Note: the PDK is modified. The flow below ran on ASAP7 with modified .lib files, in which the cells' delays, pin capacitances and power were randomly rescaled. The results are therefore not those of the original ASAP7. The other PDK files (.lef, .gds, wire RC) are unchanged.

### src/rtl/cpu_mem_if.sv
// Memory bus between cpu_core (master) and its instruction/data memory (slave).
// req/we/addr/wdata/rdata/ack carry the core's o_mem_* / i_mem_* signals.
interface cpu_mem_if #(
  parameter int DATA_W = 8,
  parameter int ADDR_W = 4
);
  logic              req;
  logic              we;
  logic [ADDR_W-1:0] addr;
  logic [DATA_W-1:0] wdata;
  logic [DATA_W-1:0] rdata;
  logic              ack;

  modport master (output req, we, addr, wdata, input rdata, ack);
  modport slave  (input req, we, addr, wdata, output rdata, ack);
endinterface

### src/rtl/cpu_core.sv
// Accumulator CPU core: fetch/decode/memory FSM over a req/ack memory bus.
// Define CPU_CORE_STA_EN to implement STA; otherwise opcode 0100 runs as NOP.
//
// state    | meaning
// S_FETCH  | request instruction at PC, load IR and bump PC on ack
// S_DECODE | execute register/jump ops, dispatch memory ops or halt
// S_MEM    | data access at operand address for LDA/ADD/SUB/STA
// S_HALT   | idle until reset
module cpu_core #(
  parameter int DATA_W = 8,
  parameter int ADDR_W = 4
) (
  input  logic              i_clk,
  input  logic              i_rst,
  cpu_mem_if.master         mem,
  output logic [DATA_W-1:0] o_out,
  output logic              o_out_valid,
  output logic              o_halted,
  output logic [ADDR_W-1:0] o_pc
);
  localparam logic [3:0] OP_LDA = 4'h1, OP_ADD = 4'h2, OP_SUB = 4'h3, OP_STA = 4'h4,
                         OP_LDI = 4'h5, OP_JMP = 4'h6, OP_JC  = 4'h7, OP_JZ  = 4'h8,
                         OP_JNZ = 4'h9, OP_OUT = 4'hE, OP_HLT = 4'hF;

  typedef enum logic [1:0] {S_FETCH, S_DECODE, S_MEM, S_HALT} state_t;

  state_t            state, state_nxt;
  logic [DATA_W-1:0] a_q, ir_q;
  logic [ADDR_W-1:0] pc_q;
  logic              c_q, z_q;
  logic              req_q, req_nxt;

  logic [3:0]        opcode;
  logic [ADDR_W-1:0] operand;
  logic [DATA_W-1:0] imm;
  logic [DATA_W:0]   sum;
  logic [DATA_W-1:0] diff;
  logic              done, is_sta, needs_mem;

  assign opcode  = ir_q[DATA_W-1 -: 4];
  assign operand = ir_q[ADDR_W-1:0];
  assign imm     = {4'b0000, ir_q[DATA_W-5:0]};
  assign sum     = {1'b0, a_q} + {1'b0, mem.rdata};
  assign diff    = a_q - mem.rdata;
  assign done    = req_q & mem.ack;

`ifdef CPU_CORE_STA_EN
  assign is_sta  = (opcode == OP_STA);
  assign mem.we  = (state == S_MEM) && is_sta;
`else
  assign is_sta  = 1'b0;
  assign mem.we  = 1'b0;
`endif

  assign needs_mem = (opcode == OP_LDA) || (opcode == OP_ADD) || (opcode == OP_SUB) || is_sta;

  // req is registered so reset clears it at once and the first fetch starts one edge after release
  assign mem.req   = req_q;
  assign mem.addr  = (state == S_MEM) ? operand : pc_q;
  assign mem.wdata = a_q;
  assign o_halted  = (state == S_HALT);
  assign o_pc      = pc_q;

  always_ff @(posedge i_clk or negedge i_rst) begin
    if (!i_rst) begin
      state <= S_FETCH;
      req_q <= 1'b0;
    end else begin
      state <= state_nxt;
      req_q <= req_nxt;
    end
  end

  always_comb begin
    state_nxt = state;
    req_nxt   = req_q;
    case (state)
      S_FETCH: begin
        if (done) begin
          state_nxt = S_DECODE;
          req_nxt   = 1'b0;
        end else begin
          req_nxt   = 1'b1;
        end
      end
      S_DECODE: begin
        if (opcode == OP_HLT) begin
          state_nxt = S_HALT;
          req_nxt   = 1'b0;
        end else if (needs_mem) begin
          state_nxt = S_MEM;
          req_nxt   = 1'b1;
        end else begin
          state_nxt = S_FETCH;
          req_nxt   = 1'b1;
        end
      end
      S_MEM: begin
        req_nxt = 1'b1;
        if (done) state_nxt = S_FETCH;
      end
      S_HALT:  req_nxt = 1'b0;
      default: begin
        state_nxt = S_FETCH;
        req_nxt   = 1'b0;
      end
    endcase
  end

  always_ff @(posedge i_clk or negedge i_rst) begin
    if (!i_rst) begin
      a_q         <= '0;
      ir_q        <= '0;
      pc_q        <= '0;
      c_q         <= 1'b0;
      z_q         <= 1'b0;
      o_out       <= '0;
      o_out_valid <= 1'b0;
    end else begin
      o_out_valid <= 1'b0;
      case (state)
        S_FETCH: begin
          if (done) begin
            ir_q <= mem.rdata;
            pc_q <= pc_q + 1'b1;
          end
        end
        S_DECODE: begin
          case (opcode)
            OP_LDI: a_q <= imm;
            OP_JMP: pc_q <= operand;
            OP_JC:  if (c_q)  pc_q <= operand;
            OP_JZ:  if (z_q)  pc_q <= operand;
            OP_JNZ: if (!z_q) pc_q <= operand;
            OP_OUT: begin
              o_out       <= a_q;
              o_out_valid <= 1'b1;
            end
            default: ;
          endcase
        end
        S_MEM: begin
          if (done) begin
            case (opcode)
              OP_LDA: a_q <= mem.rdata;
              OP_ADD: begin
                a_q <= sum[DATA_W-1:0];
                c_q <= sum[DATA_W];
                z_q <= (sum[DATA_W-1:0] == '0);
              end
              OP_SUB: begin
                a_q <= diff;
                c_q <= (a_q >= mem.rdata);
                z_q <= (diff == '0);
              end
              default: ;
            endcase
          end
        end
        default: ;
      endcase
    end
  end
endmodule

### src/flat_wrapper.sv
// flat-port wrapper written by rule: the top's interface ports become plain ports
module cpu_core_flat 
#(
  parameter int DATA_W = 8,
  parameter int ADDR_W = 4
)
  (i_clk, i_rst, o_out, o_out_valid, o_halted, o_pc, mem_req, mem_we, mem_addr, mem_wdata, mem_rdata, mem_ack);
  cpu_mem_if #(.DATA_W(DATA_W), .ADDR_W(ADDR_W)) mem_i ();
  input  logic i_clk;
  input  logic i_rst;
  output logic [DATA_W-1:0] o_out;
  output logic o_out_valid;
  output logic o_halted;
  output logic [ADDR_W-1:0] o_pc;
  output wire logic [$bits(mem_i.req)-1:0] mem_req;
  output wire logic [$bits(mem_i.we)-1:0] mem_we;
  output wire logic [$bits(mem_i.addr)-1:0] mem_addr;
  output wire logic [$bits(mem_i.wdata)-1:0] mem_wdata;
  input wire logic [$bits(mem_i.rdata)-1:0] mem_rdata;
  input wire logic [$bits(mem_i.ack)-1:0] mem_ack;
  assign mem_req = mem_i.req;
  assign mem_we = mem_i.we;
  assign mem_addr = mem_i.addr;
  assign mem_wdata = mem_i.wdata;
  assign mem_i.rdata = mem_rdata;
  assign mem_i.ack = mem_ack;
  cpu_core #(.DATA_W(DATA_W), .ADDR_W(ADDR_W)) u_core (.i_clk(i_clk), .i_rst(i_rst), .mem(mem_i), .o_out(o_out), .o_out_valid(o_out_valid), .o_halted(o_halted), .o_pc(o_pc));
endmodule
### config.mk
export PLATFORM = asap7
export DESIGN_NAME = cpu_core_flat
export DESIGN_NICKNAME = d
export VERILOG_FILES = /design/src/rtl/cpu_mem_if.sv /design/src/rtl/cpu_core.sv /design/src/flat_wrapper.sv
export SDC_FILE = /design/constraint.sdc
export NUM_CORES = 1
export LEC_CHECK = 0
export ABC_AREA = 1
export ABC_CLOCK_PERIOD_IN_PS = 200
export BC_NLDM_LIB_FILES = /design/modified/asap7sc7p5t_AO_RVT_FF_nldm_211120.lib /design/modified/asap7sc7p5t_INVBUF_RVT_FF_nldm_220122.lib /design/modified/asap7sc7p5t_OA_RVT_FF_nldm_211120.lib /design/modified/asap7sc7p5t_SIMPLE_RVT_FF_nldm_211120.lib /design/modified/asap7sc7p5t_SEQ_RVT_FF_nldm_220123.lib
export BUFFER_PORTS_ARGS = -buffer_cell BUFx4_ASAP7_75t_R
export CORE_UTILIZATION = 44
export CORNER = BC
export CTS_BUF_LIST = BUFx4_ASAP7_75t_R
export DETAILED_ROUTE_END_ITERATION = 10
export SKIP_CTS_REPAIR_TIMING = 1
export SYNTH_ARGS = -nofsm -noshare
export SYNTH_HDL_FRONTEND = slang
export SYNTH_SLANG_ARGS = --single-unit
### constraint.sdc
# times in ps, capacitances in fF
create_clock -name i_clk -period 200 [get_ports i_clk]
set_input_delay 30 -clock i_clk [delete_from_list [all_inputs] [get_ports i_clk]]
set_output_delay 30 -clock i_clk [all_outputs]
set_load 5 [all_outputs]
### asap7_excerpts/config.mk
# Some lines of asap7/config.mk
# A value set with ?= is a default, which the design's own settings replace.
export DONT_USE_CELLS          = *x1p*_ASAP7* *xp*_ASAP7*
export DONT_USE_CELLS          += SDF* ICG*
export IO_PLACER_H             ?= M4
export IO_PLACER_V             ?= M5
export MIN_ROUTING_LAYER       ?= M2
export MIN_CLK_ROUTING_LAYER   ?= M4
export MAX_ROUTING_LAYER       ?= M7
### asap7_excerpts/tech.lef
# Some lines of asap7/lef/asap7_tech_1x_201209.lef
LAYER M1
  TYPE ROUTING ;
  DIRECTION VERTICAL ;
  PITCH 0.036 ;
  WIDTH 0.018 ;
END M1
LAYER M2
  TYPE ROUTING ;
  DIRECTION HORIZONTAL ;
  WIDTH 0.018 ;
  PITCH 0.045 0.036 ;
END M2
LAYER M3
  TYPE ROUTING ;
  DIRECTION VERTICAL ;
  PITCH 0.036 ;
  WIDTH 0.018 ;
END M3
LAYER M4
  TYPE ROUTING ;
  DIRECTION HORIZONTAL ;
  PITCH 0.048 ;
  WIDTH 0.024 ;
END M4
LAYER M5
  TYPE ROUTING ;
  DIRECTION VERTICAL ;
  PITCH 0.048 ;
  WIDTH 0.024 ;
END M5
LAYER M6
  TYPE ROUTING ;
  DIRECTION HORIZONTAL ;
  PITCH 0.064 ;
  WIDTH 0.032 ;
END M6
LAYER M7
  TYPE ROUTING ;
  DIRECTION VERTICAL ;
  PITCH 0.064 ;
  WIDTH 0.032 ;
  TYPE ROUTING ;
  DIRECTION VERTICAL ;
END M7
# Some lines of asap7/lef/asap7sc7p5t_28_R_1x_220121a.lef
SITE asap7sc7p5t
  CLASS CORE ;
  SIZE 0.054 BY 0.270 ;
END asap7sc7p5t
### asap7_excerpts/setRC.tcl
# Some lines of asap7/setRC.tcl
# Resistance in kohm and capacitance in fF, per um of wire. Final timing uses extracted values instead.
set_layer_rc -layer M2 -resistance 4.62311E-02 -capacitance 1.84542E-01
set_layer_rc -layer M3 -resistance 3.63251E-02 -capacitance 1.53955E-01
set_layer_rc -layer M4 -resistance 2.03083E-02 -capacitance 1.89434E-01
set_layer_rc -layer M5 -resistance 1.93005E-02 -capacitance 1.71593E-01
set_layer_rc -layer M6 -resistance 1.18619E-02 -capacitance 1.76146E-01
set_layer_rc -layer M7 -resistance 1.25311E-02 -capacitance 1.47030E-01
set_wire_rc -signal -resistance 3.23151E-02 -capacitance 1.73323E-01
set_wire_rc -clock -resistance 5.13971E-02 -capacitance 1.44549E-01
### asap7_excerpts/modified/cells.lib
/* modified .lib: these are not the original PDK's values */
/* Excerpt of the modified library that the flow read. Cells: for some kinds of gate, the type with
   the most total area after synthesis of the first run. It also covers part of the worst setup path
   after synthesis of the first run. Some of that path's arcs have their delay table, with only the
   index points near the path's slews and loads. Where several tables fit an arc's edges, the
   slowest sets its delay; tables that set no delay on this path are left out. Further tables are
   examples, with their first few index points only. All files have the units and conditions of the
   first. Other cells, attributes and tables are omitted. */
/* /design/modified/asap7sc7p5t_AO_RVT_FF_nldm_211120.lib (modified) */
library (asap7sc7p5t_AO_RVT_FF_nldm_211120) {
  delay_model : table_lookup;
  capacitive_load_unit (1,ff);
  leakage_power_unit : "1pW";
  time_unit : "1ps";
  voltage_unit : "1V";
  nom_voltage : 0.77;
  lu_table_template (delay_template_7x7_x1) {
    variable_1 : input_net_transition;
    variable_2 : total_output_net_capacitance;
  }
  power_lut_template (power_template_7x7_x1) {
    variable_1 : input_transition_time;
    variable_2 : total_output_net_capacitance;
  }
  cell (AO21x1_ASAP7_75t_R) {
    area : 0.08748;
    leakage_power () {
      value : 54.13;
    }
    pin (Y) {
      direction : output;
      function : "(A1 * A2) + (B)";
      timing () {
        related_pin : "B";
        timing_sense : positive_unate;
        timing_type : combinational;
        when : "(!A1 * A2)";
        cell_fall (delay_template_7x7_x1) {
          index_1 ("10, 20, 40");
          index_2 ("0.72, 1.44, 2.88");
          values ( \
            "8.69438, 9.87412, 11.916", \
            "9.82222, 11.0137, 13.0678", \
            "11.5638, 12.8008, 14.8972" \
          );
        }
      }
      internal_power () {
        related_pin : "B";
        when : "(!A1 * !A2)";
        rise_power (power_template_7x7_x1) {
          index_1 ("5, 10");
          index_2 ("0.72, 1.44, 2.88");
          values ( \
            "0.176879, 0.185201, 0.192417", \
            "0.168386, 0.175234, 0.182703" \
          );
        }
      }
    }
    pin (A1) {
      direction : input;
      capacitance : 0.824611;
      rise_capacitance : 0.824611;
      fall_capacitance : 0.813424;
    }
    pin (A2) {
      direction : input;
      capacitance : 0.84345;
      rise_capacitance : 0.84345;
      fall_capacitance : 0.843221;
    }
    pin (B) {
      direction : input;
      capacitance : 0.843836;
      rise_capacitance : 0.833668;
      fall_capacitance : 0.843836;
    }
  }
}
/* /design/modified/asap7sc7p5t_INVBUF_RVT_FF_nldm_220122.lib (modified) */
library (asap7sc7p5t_INVBUF_RVT_FF_nldm_211120) {
  lu_table_template (delay_template_7x7_x1) {
    variable_1 : input_net_transition;
    variable_2 : total_output_net_capacitance;
  }
  cell (BUFx2_ASAP7_75t_R) {
    area : 0.0729;
    leakage_power () {
      value : 63.4944;
    }
    pin (Y) {
      direction : output;
      function : "A";
      timing () {
        related_pin : "A";
        timing_sense : positive_unate;
        timing_type : combinational;
        cell_rise (delay_template_7x7_x1) {
          index_1 ("5, 10, 20");
          index_2 ("1.44, 2.88, 5.76");
          values ( \
            "7.44314, 8.78456, 11.1632", \
            "8.3375, 9.6755, 12.0556", \
            "9.92247, 11.2521, 13.6262" \
          );
        }
      }
    }
    pin (A) {
      direction : input;
      capacitance : 0.721303;
      rise_capacitance : 0.721303;
      fall_capacitance : 0.720883;
    }
  }
  cell (INVx1_ASAP7_75t_R) {
    area : 0.04374;
    leakage_power () {
      value : 16.6343;
    }
    pin (Y) {
      direction : output;
      function : "!A";
    }
    pin (A) {
      direction : input;
      capacitance : 0.888831;
      rise_capacitance : 0.888781;
      fall_capacitance : 0.888831;
    }
  }
  cell (INVx3_ASAP7_75t_R) {
    area : 0.0729;
    pin (Y) {
      direction : output;
      function : "!A";
      timing () {
        related_pin : "A";
        timing_sense : negative_unate;
        timing_type : combinational;
        cell_fall (delay_template_7x7_x1) {
          index_1 ("10, 20, 40");
          index_2 ("1.44, 2.88, 5.76, 11.52");
          values ( \
            "3.61356, 4.79043, 6.65922, 9.9419", \
            "4.48343, 6.0954, 8.56136, 12.367", \
            "5.56288, 7.67868, 10.9985, 16.0698" \
          );
        }
      }
    }
    pin (A) {
      direction : input;
      capacitance : 2.54729;
      rise_capacitance : 2.54627;
      fall_capacitance : 2.54729;
    }
  }
}
/* /design/modified/asap7sc7p5t_OA_RVT_FF_nldm_211120.lib (modified) */
library (asap7sc7p5t_OA_RVT_FF_nldm_211120) {
  lu_table_template (delay_template_7x7_x1) {
    variable_1 : input_net_transition;
    variable_2 : total_output_net_capacitance;
  }
  cell (OAI21x1_ASAP7_75t_R) {
    area : 0.11664;
    leakage_power () {
      value : 64.1022;
    }
    pin (Y) {
      direction : output;
      function : "(!A1 * !A2) + (!B)";
    }
    pin (A1) {
      direction : input;
      capacitance : 1.61097;
      rise_capacitance : 1.61097;
      fall_capacitance : 1.5924;
    }
    pin (A2) {
      direction : input;
      capacitance : 1.4026;
      rise_capacitance : 1.40089;
      fall_capacitance : 1.4026;
    }
    pin (B) {
      direction : input;
      capacitance : 1.79256;
      rise_capacitance : 1.79175;
      fall_capacitance : 1.79256;
    }
  }
  cell (OAI22x1_ASAP7_75t_R) {
    area : 0.1458;
    pin (Y) {
      direction : output;
      function : "(!A1 * !A2) + (!B1 * !B2)";
      timing () {
        related_pin : "A1";
        timing_sense : negative_unate;
        timing_type : combinational;
        when : "(!A2 * B1 * !B2)";
        cell_rise (delay_template_7x7_x1) {
          index_1 ("10, 20");
          index_2 ("0.72, 1.44, 2.88");
          values ( \
            "6.97793, 8.59778, 11.769", \
            "8.29217, 10.2069, 13.632" \
          );
        }
      }
    }
    pin (A1) {
      direction : input;
      capacitance : 1.55693;
      rise_capacitance : 1.53568;
      fall_capacitance : 1.55693;
    }
    pin (A2) {
      direction : input;
      capacitance : 1.73575;
      rise_capacitance : 1.73575;
      fall_capacitance : 1.7345;
    }
    pin (B1) {
      direction : input;
      capacitance : 1.43571;
      rise_capacitance : 1.43391;
      fall_capacitance : 1.43571;
    }
    pin (B2) {
      direction : input;
      capacitance : 1.62404;
      rise_capacitance : 1.62404;
      fall_capacitance : 1.60265;
    }
  }
}
/* /design/modified/asap7sc7p5t_SIMPLE_RVT_FF_nldm_211120.lib (modified) */
library (asap7sc7p5t_SIMPLE_RVT_FF_nldm_250407) {
  lu_table_template (delay_template_7x7) {
    variable_1 : input_net_transition;
    variable_2 : total_output_net_capacitance;
  }
  power_lut_template (power_template_7x7) {
    variable_1 : input_transition_time;
    variable_2 : total_output_net_capacitance;
  }
  cell (AND3x1_ASAP7_75t_R) {
    area : 0.08748;
    cell_leakage_power : 51.5858;
    leakage_power () {
      value : 51.5858;
    }
    pin (Y) {
      direction : output;
      function : "(A * B * C)";
      timing () {
        related_pin : "A";
        timing_sense : positive_unate;
        timing_type : combinational;
        cell_rise (delay_template_7x7) {
          index_1 ("5, 10");
          index_2 ("0.72, 1.44, 2.88");
          values ( \
            "10.4224, 12.1163, 15.0087", \
            "11.2533, 12.9377, 15.8257" \
          );
        }
      }
    }
    pin (A) {
      direction : input;
      capacitance : 0.666388;
      rise_capacitance : 0.66547;
      fall_capacitance : 0.666388;
    }
    pin (B) {
      direction : input;
      capacitance : 0.624696;
      rise_capacitance : 0.624696;
      fall_capacitance : 0.613302;
    }
    pin (C) {
      direction : input;
      capacitance : 0.658325;
      rise_capacitance : 0.658325;
      fall_capacitance : 0.646148;
    }
  }
  cell (FAx1_ASAP7_75t_R) {
    area : 0.20412;
    cell_leakage_power : 106.164;
    leakage_power () {
      value : 106.164;
    }
    pin (CON) {
      direction : output;
      function : "(!A * !B) + (!A * !CI) + (!B * !CI)";
    }
    pin (SN) {
      direction : output;
      function : "(A * B * !CI) + (A * !B * CI) + (!A * B * CI) + (!A * !B * !CI)";
      timing () {
        related_pin : "CI";
        timing_sense : non_unate;
        timing_type : combinational;
        cell_fall (delay_template_7x7) {
          index_1 ("20, 40");
          index_2 ("1.44, 2.88");
          values ( \
            "21.4946, 31.2975", \
            "24.6265, 34.6365" \
          );
        }
      }
    }
    pin (A) {
      direction : input;
      capacitance : 2.4315;
      rise_capacitance : 2.4315;
      fall_capacitance : 2.42927;
    }
    pin (B) {
      direction : input;
      capacitance : 2.66796;
      rise_capacitance : 2.66406;
      fall_capacitance : 2.66796;
    }
    pin (CI) {
      direction : input;
      capacitance : 1.96504;
      rise_capacitance : 1.96236;
      fall_capacitance : 1.96504;
    }
  }
  cell (NAND2x1_ASAP7_75t_R) {
    area : 0.08748;
    cell_leakage_power : 36.5114;
    leakage_power () {
      value : 36.5114;
    }
    pin (Y) {
      direction : output;
      function : "(!A) + (!B)";
    }
    pin (A) {
      direction : input;
      capacitance : 1.33794;
      rise_capacitance : 1.33794;
      fall_capacitance : 1.29618;
    }
    pin (B) {
      direction : input;
      capacitance : 1.33988;
      rise_capacitance : 1.33789;
      fall_capacitance : 1.33988;
    }
  }
  cell (NAND3x1_ASAP7_75t_R) {
    area : 0.16038;
    pin (Y) {
      direction : output;
      function : "(!A) + (!B) + (!C)";
      timing () {
        related_pin : "C";
        timing_sense : negative_unate;
        timing_type : combinational;
        cell_fall (delay_template_7x7) {
          index_1 ("5, 10, 20");
          index_2 ("0.72, 1.44");
          values ( \
            "4.97474, 6.03891", \
            "5.55975, 6.67578", \
            "6.27009, 7.48038" \
          );
        }
      }
    }
    pin (A) {
      direction : input;
      capacitance : 1.76164;
      rise_capacitance : 1.75617;
      fall_capacitance : 1.76164;
    }
    pin (B) {
      direction : input;
      capacitance : 1.71363;
      rise_capacitance : 1.71363;
      fall_capacitance : 1.65798;
    }
    pin (C) {
      direction : input;
      capacitance : 1.65343;
      rise_capacitance : 1.65343;
      fall_capacitance : 1.5918;
    }
  }
  cell (NOR2x1_ASAP7_75t_R) {
    area : 0.08748;
    cell_leakage_power : 42.6618;
    leakage_power () {
      value : 42.6618;
    }
    pin (Y) {
      direction : output;
      function : "(!A * !B)";
      timing () {
        related_pin : "B";
        timing_sense : negative_unate;
        timing_type : combinational;
        cell_fall (delay_template_7x7) {
          index_1 ("5, 10, 20");
          index_2 ("0.72, 1.44, 2.88, 5.76");
          values ( \
            "4.84226, 6.3739, 9.29124, 14.9678", \
            "5.95874, 7.62075, 10.5665, 16.2791", \
            "7.40064, 9.59826, 13.1127, 18.9095" \
          );
        }
      }
      internal_power () {
        related_pin : "B";
        rise_power (power_template_7x7) {
          index_1 ("5, 10");
          index_2 ("0.72, 1.44, 2.88");
          values ( \
            "0.751782, 0.769156, 0.783129", \
            "0.732466, 0.746874, 0.765861" \
          );
        }
      }
    }
    pin (A) {
      direction : input;
      capacitance : 1.02407;
      rise_capacitance : 0.989585;
      fall_capacitance : 1.02407;
    }
    pin (B) {
      direction : input;
      capacitance : 1.03794;
      rise_capacitance : 1.03794;
      fall_capacitance : 1.0361;
    }
  }
  cell (OR2x2_ASAP7_75t_R) {
    area : 0.08748;
    cell_leakage_power : 87.5752;
    leakage_power () {
      value : 87.5752;
    }
    pin (Y) {
      direction : output;
      function : "(A) + (B)";
      timing () {
        related_pin : "A";
        timing_sense : positive_unate;
        timing_type : combinational;
        cell_rise (delay_template_7x7) {
          index_1 ("5, 10, 20");
          index_2 ("1.44, 2.88, 5.76");
          values ( \
            "11.9983, 13.9768, 17.4645", \
            "13.3093, 15.2826, 18.7769", \
            "15.7802, 17.7534, 21.2384" \
          );
        }
      }
    }
    pin (A) {
      direction : input;
      capacitance : 0.539672;
      rise_capacitance : 0.52782;
      fall_capacitance : 0.539672;
    }
    pin (B) {
      direction : input;
      capacitance : 0.537719;
      rise_capacitance : 0.537719;
      fall_capacitance : 0.537183;
    }
  }
  cell (TIEHIx1_ASAP7_75t_R) {
    area : 0.04374;
    cell_leakage_power : 0.89944;
    leakage_power () {
      value : 0.89944;
    }
    pin (H) {
      direction : output;
      function : "1";
    }
  }
  cell (XOR2x2_ASAP7_75t_R) {
    area : 0.16038;
    cell_leakage_power : 88.3232;
    leakage_power () {
      value : 88.3232;
    }
    pin (Y) {
      direction : output;
      function : "(A * !B) + (!A * B)";
      timing () {
        related_pin : "A";
        timing_sense : non_unate;
        timing_type : combinational;
        cell_rise (delay_template_7x7) {
          index_1 ("5, 10, 20");
          index_2 ("5.76, 11.52, 23.04");
          values ( \
            "24.7611, 31.2811, 43.7404", \
            "25.9714, 32.4919, 44.9501", \
            "28.0757, 34.5979, 47.0615" \
          );
        }
      }
    }
    pin (A) {
      direction : input;
      capacitance : 1.25474;
      rise_capacitance : 1.15759;
      fall_capacitance : 1.25474;
    }
    pin (B) {
      direction : input;
      capacitance : 1.36299;
      rise_capacitance : 1.36299;
      fall_capacitance : 1.35475;
    }
  }
}
/* /design/modified/asap7sc7p5t_SEQ_RVT_FF_nldm_220123.lib (modified) */
library (asap7sc7p5t_SEQ_RVT_FF_nldm_220123) {
  lu_table_template (delay_template_7x7) {
    variable_1 : input_net_transition;
    variable_2 : total_output_net_capacitance;
  }
  power_lut_template (passive_power_template_7x1) {
    variable_1 : input_transition_time;
  }
  cell (DFFASRHQNx1_ASAP7_75t_R) {
    area : 0.37908;
    leakage_power () {
      value : 143.003;
    }
    pin (QN) {
      direction : output;
      function : "IQN";
      timing () {
        related_pin : "CLK";
        timing_sense : non_unate;
        timing_type : rising_edge;
        cell_fall (delay_template_7x7) {
          index_1 ("5, 10");
          index_2 ("1.44, 2.88, 5.76");
          values ( \
            "23.4556, 27.1188, 32.7061", \
            "24.3472, 28.0108, 33.5964" \
          );
        }
      }
    }
    pin (CLK) {
      direction : input;
      capacitance : 0.558499;
      rise_capacitance : 0.558499;
      fall_capacitance : 0.558283;
      internal_power () {
        when : "(!D * !RESETN * !SETN * !QN)";
        rise_power (passive_power_template_7x1) {
          index_1 ("5, 10, 20");
          values ( \
            "0.525165, 0.517566, 0.510206" \
          );
        }
      }
    }
    pin (D) {
      direction : input;
      capacitance : 0.692006;
      rise_capacitance : 0.692006;
      fall_capacitance : 0.688767;
    }
    pin (RESETN) {
      direction : input;
      capacitance : 0.891229;
      rise_capacitance : 0.891229;
      fall_capacitance : 0.888336;
    }
    pin (SETN) {
      direction : input;
      capacitance : 1.29255;
      rise_capacitance : 1.28994;
      fall_capacitance : 1.29255;
    }
    ff (IQN,IQNN) {
      clear : "!SETN";
      clocked_on : "CLK";
      next_state : "!D";
      preset : "!RESETN";
    }
  }
}
(results with the modified .lib)
Use of the excerpt's cells after synthesis of the first run
{"cell_type": "DFFASRHQNx1", "count": 34, "total_area_um2": 12.889}
{"cell_type": "AO21x1", "count": 59, "total_area_um2": 5.161}
{"cell_type": "NOR2x1", "count": 43, "total_area_um2": 3.762}
{"cell_type": "INVx1", "count": 54, "total_area_um2": 2.362}
{"cell_type": "NAND2x1", "count": 25, "total_area_um2": 2.187}
{"cell_type": "AND3x1", "count": 16, "total_area_um2": 1.400}
{"cell_type": "XOR2x2", "count": 7, "total_area_um2": 1.123}
{"cell_type": "OAI21x1", "count": 6, "total_area_um2": 0.700}
{"cell_type": "OAI22x1", "count": 4, "total_area_um2": 0.583}
{"cell_type": "BUFx2", "count": 6, "total_area_um2": 0.437}
{"cell_type": "FAx1", "count": 2, "total_area_um2": 0.408}
{"cell_type": "NAND3x1", "count": 2, "total_area_um2": 0.321}
{"cell_type": "OR2x2", "count": 1, "total_area_um2": 0.087}
{"cell_type": "INVx3", "count": 1, "total_area_um2": 0.073}
{"cell_type": "TIEHIx1", "count": 1, "total_area_um2": 0.044}
{"cell_type": "types not in the excerpt (23)", "count": 75, "total_area_um2": 9.010}
{"cell_type": "total", "count": 336, "total_area_um2": 40.547}

Worst setup path after synthesis of the first run, arc by arc
Ideal clock, no wire load.
{"block": "synth_launch", "kind": "reg-to-reg", "launch_clock_arrival_ps": 0.0}
{"cell_type": "DFFASRHQNx1", "arc": "CLK to QN", "edges": "rise to fall", "in_slew_ps": 0.0, "fanout": 4, "output_load_fF": 4.19, "arc_delay_ps": 28.8}
{"cell_type": "XOR2x2", "arc": "A to Y", "edges": "fall to rise", "in_slew_ps": 19.2, "fanout": 8, "output_load_fF": 10.80, "arc_delay_ps": 33.6}
{"cell_type": "INVx3", "arc": "A to Y", "edges": "rise to fall", "in_slew_ps": 29.2, "fanout": 3, "output_load_fF": 2.95, "arc_delay_ps": 6.9}
{"cell_type": "AO21x1", "arc": "A1 to Y", "edges": "fall to fall", "in_slew_ps": 8.4, "fanout": 1, "output_load_fF": 1.65, "arc_delay_ps": 9.7}
{"cell_type": "AOI21x1", "arc": "B to Y", "edges": "fall to rise", "in_slew_ps": 6.4, "fanout": 2, "output_load_fF": 3.18, "arc_delay_ps": 7.8}
{"cell_type": "NOR2x1", "arc": "B to Y", "edges": "rise to fall", "in_slew_ps": 12.8, "fanout": 1, "output_load_fF": 1.56, "arc_delay_ps": 8.4}
{"cell_type": "OAI22x1", "arc": "A1 to Y", "edges": "fall to rise", "in_slew_ps": 13.3, "fanout": 1, "output_load_fF": 1.96, "arc_delay_ps": 10.3}
{"cell_type": "FAx1", "arc": "CI to SN", "edges": "rise to fall", "in_slew_ps": 20.5, "fanout": 2, "output_load_fF": 1.64, "arc_delay_ps": 23.0}
{"cell_type": "NOR2x1", "arc": "A to Y", "edges": "fall to rise", "in_slew_ps": 17.6, "fanout": 1, "output_load_fF": 1.65, "arc_delay_ps": 10.2}
{"cell_type": "NAND3x1", "arc": "C to Y", "edges": "rise to fall", "in_slew_ps": 12.1, "fanout": 1, "output_load_fF": 0.84, "arc_delay_ps": 5.9}
{"cell_type": "AO21x1", "arc": "B to Y", "edges": "fall to fall", "in_slew_ps": 10.7, "fanout": 1, "output_load_fF": 1.65, "arc_delay_ps": 10.2}
{"cell_type": "AOI21x1", "arc": "B to Y", "edges": "fall to rise", "in_slew_ps": 6.2, "fanout": 1, "output_load_fF": 1.34, "arc_delay_ps": 5.2}
{"cell_type": "NAND2x1", "arc": "B to Y", "edges": "rise to fall", "in_slew_ps": 7.2, "fanout": 1, "output_load_fF": 1.04, "arc_delay_ps": 4.6}
{"cell_type": "NOR2x1", "arc": "B to Y", "edges": "fall to rise", "in_slew_ps": 5.9, "fanout": 1, "output_load_fF": 1.45, "arc_delay_ps": 6.9}
{"cell_type": "AOI21x1", "arc": "A2 to Y", "edges": "rise to fall", "in_slew_ps": 10.2, "fanout": 1, "output_load_fF": 1.45, "arc_delay_ps": 4.6}
{"cell_type": "AOI21x1", "arc": "A2 to Y", "edges": "fall to rise", "in_slew_ps": 6.4, "fanout": 1, "output_load_fF": 0.69, "arc_delay_ps": 4.2}
{"block": "synth_capture", "arrival_ps": 180.4, "t_required_ps": 191.5, "setup_slack_ps": 11.1}

(results with the modified .lib)
==> results of run 1 <==
==> synth_stat cells (all sizes together) <==
master     number  share of area (%)
AO21           61                 13
INV            60                6.8
NOR2           46                 10
DFFASRHQN      34                 32
NAND2          26                5.8
AOI21          20                5.8
AND3           16                3.5
AND2           13                2.8
BUF             8                1.7
XOR2            8                3.2
OAI21           6                1.7
OA21            5                1.3
XNOR2           5                2.0
AOI211          4                1.7
OAI22           4                1.4
AOI22           3                1.1
MAJ             3               0.97
FA              2                1.0
NAND3           2               0.79
AND4            1               0.25
AND5            1               0.29
AO211           1               0.58
AO22            1               0.32
AO31            1               0.58
AOI221          1               0.50
OA211           1               0.29
OR2             1               0.22
TIEHI           1               0.11
TIELO           1               0.11
==> per-layer routing <==
metal  GRT usage (%)  routed length, um
M4              2.16                 62
M3              18.1                450
M7                 0                  0
M2              17.9                337
M5              1.65                 20
M6                 0                  0
==> worst max-delay path: cells and delay by family, from the launching register on <==
kind                     cells  cell delay (ps)
AND/OR/NAND/NOR              5               38
buffers and inverters        1                6
flip-flops                   1               31
XOR/XNOR                     1               27
AO/OA/AOI/OAI                7               52
adder cells (fa/ha/maj)      1               24
==> final timing paths <==
kind / startpoint / to / depth (start not counted)
setup / recovery: u_core.mem.wdata[4]$_DFFE_PN0P_ / u_core.z_q$_DFFE_PN0P_ / 15
hold / removal: i_rst / u_core.mem.wdata[6]$_DFFE_PN0P_ / 1
setup reg to reg: u_core.mem.wdata[4]$_DFFE_PN0P_ / u_core.z_q$_DFFE_PN0P_ / 15
hold reg to reg: u_core.o_pc[0]$_DFFE_PN0P_ / u_core.o_pc[0]$_DFFE_PN0P_ / 1
max in group asynchronous: i_rst / u_core.mem.wdata[0]$_DFFE_PN0P_ / 1
min in group i_clk: mem_rdata[7] / u_core.ir_q[7]$_DFFE_PN0P_ / 2
==> registers in the layout, summed over array words and instances, names as in the netlist, 2 cells and up <==
register and flops:
u_core.o_pc 4, u_core.state 2, u_core.mem.wdata 8, u_core.o_out 8, u_core.ir_q 8
==> cell type report <==
cell class	instances	area share [%]
flip-flops and latches	34	26.6
tie cells	35	3.16
multi-input cells	232	49.8
repair buffers	44	9.05
clock inverters	3	0.481
well taps	70	4.21
clock buffers	5	1.05
inverters	60	5.68
==> cell families (layout without fill, tap and decap cells) <==
family,after synthesis,in the layout
buffers and inverters,68,112
DFF,34,34
xor gates and xnor gates,13,13
other,2,35
AOI/OAI and AO/OA,108,108
and+or+nand+nor,106,106
adders and majority gates,5,5
==> report_power, final <==
group / switching, mW / total, mW / internal [mW]
Combinational: 0.0559 / 0.0954 / 0.0395
Clock: 0.115 / 0.213 / 0.0975
Sequential: 0 / 0.277 / 0.277
Total: 0.171 / 0.585 / 0.414
==> cell usage in the layout, fill, tap and decap left out, types with 2 or more instances in the layout <==
cell type    instances
AND2x2              13
AND3x1              16
AO21x1              59
AO21x2               2
AOI211x1             4
AOI21x1             20
AOI22x1              3
BUFx3                7
BUFx4               42
DFFASRHQNx1         34
FAx1                 2
INVx1               54
INVx2                4
INVx3                3
INVx4                2
MAJx2                3
NAND2x1             25
NAND3x1              2
NOR2x1              43
NOR2x2               3
OA21x2               5
OAI21x1              6
OAI22x1              4
TIEHIx1             34
XNOR2x2              5
XOR2x2               7
==> stage by stage <==
stage	power, mW	utilization, %	hold slack (ps)	std cells	setup slack (ps)
floorplan	0.352	-	20.2	369	11.1
global placement	0.379	52.9	23.0	475	6.09
detailed placement	0.379	52.9	23.7	475	3.08
CTS	0.588	53.7	13.3	483	12.0
global route	0.601	53.7	12.9	483	5.27
finish	0.585	53.7	11.5	483	12.0
==> flow_metrics.py, run 1 <==
metrics = {
    "outcome": {
        "status": "finished, final reports clean",
    },
    "setup_path": {
        "worst_ep_arrival_time_ps": 205,
        "crit_chain": "XOR2x2 -> INVx3 -> AO21x1 -> AOI21x1 -> NOR2x1 -> OAI22x1 -> FAx1 -> NOR2x1 -> NAND3x1 -> AO21x1 -> AOI21x1 -> NAND2x1 -> NOR2x1 -> AOI21x1 -> AOI21x1",
        "crit_path_end_kind": "register",
        "cpMaxStageDelayCell": "DFFASRHQNx1",
        "start_kind": "register",
        "timing.critical_path.mode_cell": "AOI21x1",
        "crit_fanout": 4,
        "crit_type": "register to register",
        "max_stage_delay_ps": 31,
        "cp.required_ps": 217,
        "rrSetupSlack_ps": 12,
    },
    "sta": {
        "slew_viol_final": 0,
        "slew_headroom_pct": 73.3,
        "rsz0062_at_grt": "false",
        "tightest_slew_ps": 85.5,
        "final.min_clock_period_ps": 188,
        "hold_viol": 0,
        "finClkSkew_ps": 2.25,
        "timing.fmax_mhz": 5320,
        "finalSetupViolations": 0,
        "period_share_pct": 94.0,
        "finalSetupTns_ps": 0,
    },
    "placed_design": {
        "portBuffers": 37,
        "dpl.hpwl_um": 694,
        "gp_congestion": 0.536,
        "placed_cell_area_um2": 47.7,
    },
    "die": {
        "start_util_pct": 44.9,
        "io_pins": 39,
        "die_h_um": 11.6,
        "rows": 35,
        "core_um2": 90.3,
        "die_x_um": 11.6,
        "dieArea_um2": 135,
    },
    "grt": {
        "grt_max_degree": 35,
        "grt-ovfl-total": 0,
        "grt_usage_pct": 8.23,
        "grt_pass1_vias": 2899,
        "grt_pass1_wl_um": 1420,
    },
    "clock_tree": {
        "cts-root-buf": "BUFx4",
        "cts_tree": "done",
        "cts_max_level": 2,
        "cts.sink_count": 34,
        "clockBufferDepth": 2,
        "numCtsBuffers": 5,
        "cts.clk_slew.worst_paths_ps": 12,
        "clk-insertion-delay-late_ps": 25,
    },
    "power_and_ir_drop": {
        "vdd_drop_max_mv": 4.39,
        "power.leakage_nw": 21.4,
        "power_per_cell_area_mw_per_mm2": 12100,
    },
    "final_layout": {
        "syn_to_final_growth_pct": 19.6,
        "final_nets": 425,
        "insertedDiodeCount": 0,
        "seqCellArea_um2": 12.9,
        "fin_area_um2": 48.5,
        "n_fill_cell": 525,
        "multiInputGateArea_um2": 24.1,
        "drive_above_1_share_pct": 24.5,
    },
    "yosys": {
        "ys_ff_latch": 34,
        "seq_area_frac_synth_pct": 31.8,
        "synth_comb_area_leader": "compound AO/OA/AOI/OAI gates",
        "syn_area_um2": 40.5,
        "synth_cell_types": 38,
        "yosys.area_share.simple_pct": 23.9,
        "synthXorXnorAreaFrac_pct": 5.18,
        "syn_avg_cell_area_um2": 0.121,
        "synthAdderAreaFrac_pct": 1.98,
        "syn_inst": 336,
        "synth_warnings": 1,
        "synth_compound_area_share_pct": 28.5,
    },
    "drt": {
        "wl_per_cell_um": 1.80,
        "detail_route.vias_per_cell": 6.29,
        "vias": 3040,
        "drc": 0,
        "drt-initial-drc-count": 83,
        "ant_nets": 0,
        "routed_wl_um": 871,
        "firstDrtPassIters": 4,
    },
    "min_path": {
        "hold_path.class": "input pin to asynchronous set/reset pin",
    },
    "job": {
        "drv_cap": 0,
    },
}
No activity file was read; power rests on OpenSTA's default activity.
==> run 2, diff against run 1 <==
--- a/config.mk
+++ b/config.mk
@@ -9,10 +9,13 @@
 export ABC_CLOCK_PERIOD_IN_PS = 200
 export BC_NLDM_LIB_FILES = /design/modified/asap7sc7p5t_AO_RVT_FF_nldm_211120.lib /design/modified/asap7sc7p5t_INVBUF_RVT_FF_nldm_220122.lib /design/modified/asap7sc7p5t_OA_RVT_FF_nldm_211120.lib /design/modified/asap7sc7p5t_SIMPLE_RVT_FF_nldm_211120.lib /design/modified/asap7sc7p5t_SEQ_RVT_FF_nldm_220123.lib
 export BUFFER_PORTS_ARGS = -buffer_cell BUFx4_ASAP7_75t_R
+export CELL_PAD_IN_SITES_DETAIL_PLACEMENT = 0
+export CELL_PAD_IN_SITES_GLOBAL_PLACEMENT = 1
 export CORE_UTILIZATION = 44
 export CORNER = BC
 export CTS_BUF_LIST = BUFx4_ASAP7_75t_R
 export DETAILED_ROUTE_END_ITERATION = 10
+export PLACE_DENSITY_LB_ADDON = 0.1
 export SKIP_CTS_REPAIR_TIMING = 1
 export SYNTH_ARGS = -nofsm -noshare
 export SYNTH_HDL_FRONTEND = slang
==> constraint.sdc (replaced) <==
# times in ps, capacitances in fF
create_clock -name i_clk -period 200 [get_ports i_clk]
set_input_delay 40 -clock i_clk [delete_from_list [all_inputs] [get_ports i_clk]]
set_output_delay 40 -clock i_clk [all_outputs]
set_load 5 [all_outputs]
(results with the modified .lib)
==> run 2 against run 1 <==
  * Worst hold slack gained 10 ps
  * Sequential cell count is the same
  * Cell count grew 1.0%
  * Power grew 2.9%
  * Core utilization grew 0.53 points
  * Non-clock buffer count grew 5
  * Critical endpoint is now mem_addr[2]
  * Largest power group unchanged
==> flow_metrics.py, run 2 (synthesized netlist as in run 1, its figures left out) <==
metrics = {
    "outcome": {
        "status": "finished, final reports clean",
    },
    "min_path": {
        "hold_path.class": "input pin to asynchronous set/reset pin",
    },
    "grt": {
        "grt_max_degree": 35,
        "grt_usage_pct": 8.14,
        "grt_pass1_wl_um": 1410,
        "grt-ovfl-total": 0,
        "grt_pass1_vias": 2929,
    },
    "final_layout": {
        "final_core_util_pct": 54.2,
        "insertedDiodeCount": 0,
        "multiInputGateArea_um2": 24.1,
        "syn_to_final_growth_pct": 20.8,
        "final_nets": 430,
        "fin_area_um2": 49.0,
        "final_cell_mix": "AO21x1 (59), INVx1 (54), BUFx4 (44)",
        "seqCellArea_um2": 12.9,
        "final_common_cell": "AO21x1",
        "n_fill_cell": 552,
        "drive_above_1_share_pct": 25.4,
    },
    "die": {
        "start_util_pct": 44.9,
        "die_x_um": 11.6,
        "io_pins": 39,
        "rows": 35,
        "core_um2": 90.3,
        "dieArea_um2": 135,
        "die_h_um": 11.6,
    },
    "drt": {
        "drt-m2-wl_um": 334,
        "ant_nets": 0,
        "firstDrtPassIters": 2,
        "routed_wl_um": 871,
        "vias": 3064,
        "drt-initial-drc-count": 47,
        "wl_per_cell_um": 1.78,
        "m4WireLength_um": 59,
        "drc": 0,
        "detail_route.vias_per_cell": 6.28,
        "route.m3.wl_um": 457,
    },
    "setup_path": {
        "crit_chain": "INVx1 -> NOR2x2 -> INVx1 -> AO21x1 -> BUFx4",
        "cp.required_ps": 160,
        "worst_ep_arrival_time_ps": 147,
        "start_kind": "register",
        "crit_fanout": 9,
        "crit_buf_inv": 3,
        "max_stage_delay_ps": 34,
        "crit_type": "register to primary output",
        "cpMaxStageDelayCell": "DFFASRHQNx1",
        "crit_path_end_kind": "primary output",
        "crit_family": "buffers and inverters",
        "timing.critical_path.mode_cell": "INVx1",
    },
    "clock_tree": {
        "cts.sink_count": 34,
        "cts_tree": "done",
        "numCtsBuffers": 5,
        "cts.clk_slew.worst_paths_ps": 11,
        "clk-insertion-delay-late_ps": 25,
        "cts_max_level": 2,
        "clockBufferDepth": 2,
        "cts-root-buf": "BUFx4",
    },
    "power_and_ir_drop": {
        "power.leakage_nw": 21.7,
        "pwr-share-seq_pct": 46.1,
        "power_per_cell_area_mw_per_mm2": 12300,
        "switching_share_pct": 26.1,
        "vdd_drop_max_mv": 4.06,
        "power_frac_comb_pct": 16.5,
        "pwr-share-clk_pct": 37.4,
        "power_switching_mw": 0.157,
        "p_int_mw": 0.445,
    },
    "placed_design": {
        "placed_cell_area_um2": 48.2,
        "portBuffers": 37,
        "gp_congestion": 0.546,
        "dpl.hpwl_um": 693,
    },
    "sta": {
        "hold_viol": 0,
        "timing.fmax_mhz": 5360,
        "finClkSkew_ps": 1.73,
        "tightest_slew_ps": 85.9,
        "slew_viol_final": 0,
        "hold_ws_ps": 21.9,
        "rsz0062_at_grt": "false",
        "final.min_clock_period_ps": 187,
        "period_share_pct": 93.4,
        "slew_headroom_pct": 73.2,
        "finalSetupViolations": 0,
    },
    "job": {
        "drv_cap": 0,
    },
}
-- run 2: power by group through the flow --
stage | Combinational, mW | Clock (mW) | Sequential (mW)
final | 0.0996 | 0.225 | 0.277
after detailed placement | 0.0996 | 0 | 0.283
after CTS | 0.0997 | 0.228 | 0.277
after global routing | 0.104 | 0.236 | 0.277
after global placement | 0.0992 | 0 | 0.283
after floorplan | 0.0684 | 0 | 0.283
-- run 2: metal layers --
metal	GRT usage, %	up-vias	part of all wire [%]
M1	-	1209	-
M2	17.6	1708	38
M3	17.9	124	52
M4	2.16	23	6.8
M5	1.74	0	2.2
M6	0	0	0
M7	0	-	0
-- run 2: per-stage QoR --
step | power (mW) | worst slack, ps | TNS [ps] | std cells
6_report | 0.602 | 13.3 | 0 | 488
3_5_place_dp | 0.383 | -0.300 | -0.300 | 480
4_1_cts | 0.605 | 13.0 | 0 | 488
2_1_floorplan | 0.352 | 4.17 | 0 | 369
5_1_grt | 0.616 | 7.18 | 0 | 488
3_3_place_gp | 0.382 | 3.13 | 0 | 480
-- run 2: final cells by class --
cell class / count / share of cell area [%]
Tie cell: 35 / 3.13
Sequential cell: 34 / 26.3
Timing Repair Buffer: 49 / 9.85
Inverter: 60 / 5.63
Multi-Input combinational cell: 232 / 49.3
Clock inverter: 1 / 0.149
Tap cell: 70 / 4.17
Clock buffer: 7 / 1.46
-- run 2: path summary, 6_finish.rpt --
path | start | endpoint | slack (ps) | depth (start not counted)
worst max-delay path | u_core.state[0]$_DFFE_PN0P_ | mem_addr[2] | 13 | 5
worst min-delay path | i_rst | u_core.o_pc[3]$_DFFE_PN0P_ | 22 | 1
worst max register to register | u_core.mem.wdata[4]$_DFFE_PN0P_ | u_core.z_q$_DFFE_PN0P_ | 14 | 15
worst min register to register | u_core.o_pc[0]$_DFFE_PN0P_ | u_core.o_pc[0]$_DFFE_PN0P_ | 23 | 1
max in group asynchronous | i_rst | u_core.mem.wdata[4]$_DFFE_PN0P_ | 163 | 1
min in group i_clk | u_core.o_pc[0]$_DFFE_PN0P_ | u_core.o_pc[0]$_DFFE_PN0P_ | 23 | 1
-- run 2: worst register-to-register path: cells and delay by family (launching register included) --
| family | cells | stage delay [ps] |
|---|---|---|
| buffers and inverters | 1 | 5 |
| AO/OA/AOI/OAI | 7 | 52 |
| flip-flops | 1 | 31 |
| AND/OR/NAND/NOR | 5 | 38 |
| adder cells (fa/ha/maj) | 1 | 25 |
| XOR/XNOR | 1 | 27 |
==> run 3, diff against run 2 <==
--- a/config.mk
+++ b/config.mk
@@ -13,7 +13,6 @@
 export CELL_PAD_IN_SITES_GLOBAL_PLACEMENT = 1
 export CORE_UTILIZATION = 44
 export CORNER = BC
-export CTS_BUF_LIST = BUFx4_ASAP7_75t_R
 export DETAILED_ROUTE_END_ITERATION = 10
 export PLACE_DENSITY_LB_ADDON = 0.1
 export SKIP_CTS_REPAIR_TIMING = 1
(results with the modified .lib)
==> run 3 against run 2 <==
  * Worst hold slack better by 0.90 ps
  * Critical path depth is 10 higher
  * Global-route usage hardly changed
  * Power is 9.4% lower
  * Core utilization is 0.23 points lower
  * Worst setup slack worse by 0.83 ps
  * Sequential cell count stayed put
  * Final area is 0.42% lower
  * Cell count stayed put
  * Fmax is 0.44% lower
  * Critical path type is now register to register
==> flow_metrics.py, run 3 (synthesized netlist as in run 1, its figures left out) <==
metrics = {
    "outcome": {
        "status": "finished, final reports clean",
    },
    "placed_design": {
        "gp_congestion": 0.546,
        "dpl.hpwl_um": 693,
        "dpl.cell_count": 480,
        "portBuffers": 37,
    },
    "die": {
        "start_util_pct": 44.9,
        "core_um2": 90.3,
        "rows": 35,
        "die_h_um": 11.6,
        "io_pins": 39,
        "die_x_um": 11.6,
        "dieArea_um2": 135,
    },
    "power_and_ir_drop": {
        "vdd_drop_max_mv": 4.18,
        "power.leakage_nw": 21.5,
        "power_per_cell_area_mw_per_mm2": 11200,
        "power_switching_mw": 0.156,
        "switching_share_pct": 28.6,
        "pwr-share-clk_pct": 31.2,
        "p_int_mw": 0.389,
        "power_frac_comb_pct": 18.2,
        "pwr-share-seq_pct": 50.5,
    },
    "setup_path": {
        "crit_chain": "XOR2x2 -> INVx3 -> AO21x1 -> AOI21x1 -> NOR2x1 -> OAI22x1 -> FAx1 -> NOR2x1 -> NAND3x1 -> AO21x1 -> AOI21x1 -> NAND2x1 -> NOR2x1 -> AOI21x1 -> AOI21x1",
        "start_kind": "register",
        "cpMaxStageDelayCell": "DFFASRHQNx1",
        "crit_path_end_kind": "register",
        "max_stage_delay_ps": 32,
        "crit_type": "register to register",
        "cp.required_ps": 215,
        "crit_fanout": 4,
        "worst_ep_arrival_time_ps": 202,
        "timing.critical_path.mode_cell": "AOI21x1",
    },
    "sta": {
        "rsz0062_at_grt": "false",
        "slew_viol_final": 0,
        "finClkSkew_ps": 2.21,
        "period_share_pct": 93.8,
        "timing.fmax_mhz": 5330,
        "tightest_slew_ps": 86.8,
        "hold_ws_ps": 22.8,
        "finalSetupViolations": 0,
        "hold_viol": 0,
        "slew_headroom_pct": 72.9,
        "final.min_clock_period_ps": 188,
    },
    "drt": {
        "wl_per_cell_um": 1.78,
        "drc": 0,
        "ant_nets": 0,
        "drt-initial-drc-count": 54,
        "vias": 3078,
        "firstDrtPassIters": 2,
        "detail_route.vias_per_cell": 6.31,
        "routed_wl_um": 869,
    },
    "final_layout": {
        "insertedDiodeCount": 0,
        "drive_above_1_share_pct": 25.4,
        "fin_cells": 488,
        "final_common_cell": "AO21x1",
        "syn_to_final_growth_pct": 20.3,
        "final_nets": 430,
        "final_cell_mix": "AO21x1 (59), INVx1 (54), NOR2x1 (43)",
    },
    "grt": {
        "use_m4_pct": 2.07,
        "grt_pass1_vias": 2928,
        "grt_usage_pct": 8.11,
        "grt-ovfl-total": 0,
        "grt.m3_usage_pct": 17.9,
        "grtUsagem2_pct": 17.5,
        "grt_pass1_wl_um": 1410,
        "grt_max_degree": 35,
        "grt-busiest-layer": "M3",
    },
    "clock_tree": {
        "cts_max_level": 2,
        "cts.clk_slew.worst_paths_ps": 16,
        "clk-insertion-delay-late_ps": 23,
        "cts-root-buf": "BUFx2",
        "cts.sink_count": 34,
        "numCtsBuffers": 5,
        "cts_tree": "done",
        "clockBufferDepth": 2,
    },
    "min_path": {
        "hold_path.class": "input pin to asynchronous set/reset pin",
    },
    "job": {
        "drv_cap": 0,
    },
}
-- run 3: worst paths after layout --
check | endpoint | cells after the start | startpoint | slack, ps
hold / removal | u_core.o_pc[3]$_DFFE_PN0P_ | 1 | i_rst | 23
setup reg to reg | u_core.z_q$_DFFE_PN0P_ | 15 | u_core.mem.wdata[4]$_DFFE_PN0P_ | 12
setup / recovery | u_core.z_q$_DFFE_PN0P_ | 15 | u_core.mem.wdata[4]$_DFFE_PN0P_ | 12
hold reg to reg | u_core.o_pc[0]$_DFFE_PN0P_ | 1 | u_core.o_pc[0]$_DFFE_PN0P_ | 23
max in group asynchronous | u_core.mem.wdata[4]$_DFFE_PN0P_ | 1 | i_rst | 162
min in group i_clk | u_core.o_pc[0]$_DFFE_PN0P_ | 1 | u_core.o_pc[0]$_DFFE_PN0P_ | 23
-- run 3: per-layer routing --
layer / part of all wire, % / wire length [um]
M2: 39 / 335
M3: 52 / 456
M4: 6.4 / 56
M5: 2.3 / 20
M6: 0 / 0
M7: 0 / 0
-- run 3: final cells by class --
cell class              count  area (um^2)
clock inverters             1       0.0729
well taps                  70         2.04
multi-input cells         232         24.1
clock buffers               7        0.510
inverters                  60         2.76
repair buffers             49         4.83
tie cells                  35         1.53
flip-flops and latches     34         12.9
fillers                   559         41.6
-- run 3: worst max-delay path: cells and delay by family (launching register included) --
family / cells / cell delay [ps]
adder cells (fa/ha/maj): 1 / 25
flip-flops: 1 / 32
AO/OA/AOI/OAI: 7 / 51
AND/OR/NAND/NOR: 5 / 37
buffers and inverters: 1 / 4
XOR/XNOR: 1 / 27
-- run 3: power groups by stage --
stage	Clock (mW)	Combinational, mW	Sequential (mW)
global route	0.180	0.104	0.275
global placement	0	0.0992	0.283
detailed placement	0	0.0996	0.283
finish	0.170	0.0994	0.276
CTS	0.174	0.0997	0.276
floorplan	0	0.0684	0.283
-- run 3: per-stage QoR --
step	area (um^2)	util, %	setup WS, ps	total power [mW]	setup TNS (ps)
floorplan	42.0	-	4.17	0.352	0
global placement	48.2	53.3	3.13	0.382	0
detailed placement	48.2	53.3	-0.300	0.383	-0.300
CTS	48.8	54.0	13.3	0.550	0
global route	48.8	54.0	7.09	0.559	0
finish	48.8	54.0	12.5	0.545	0
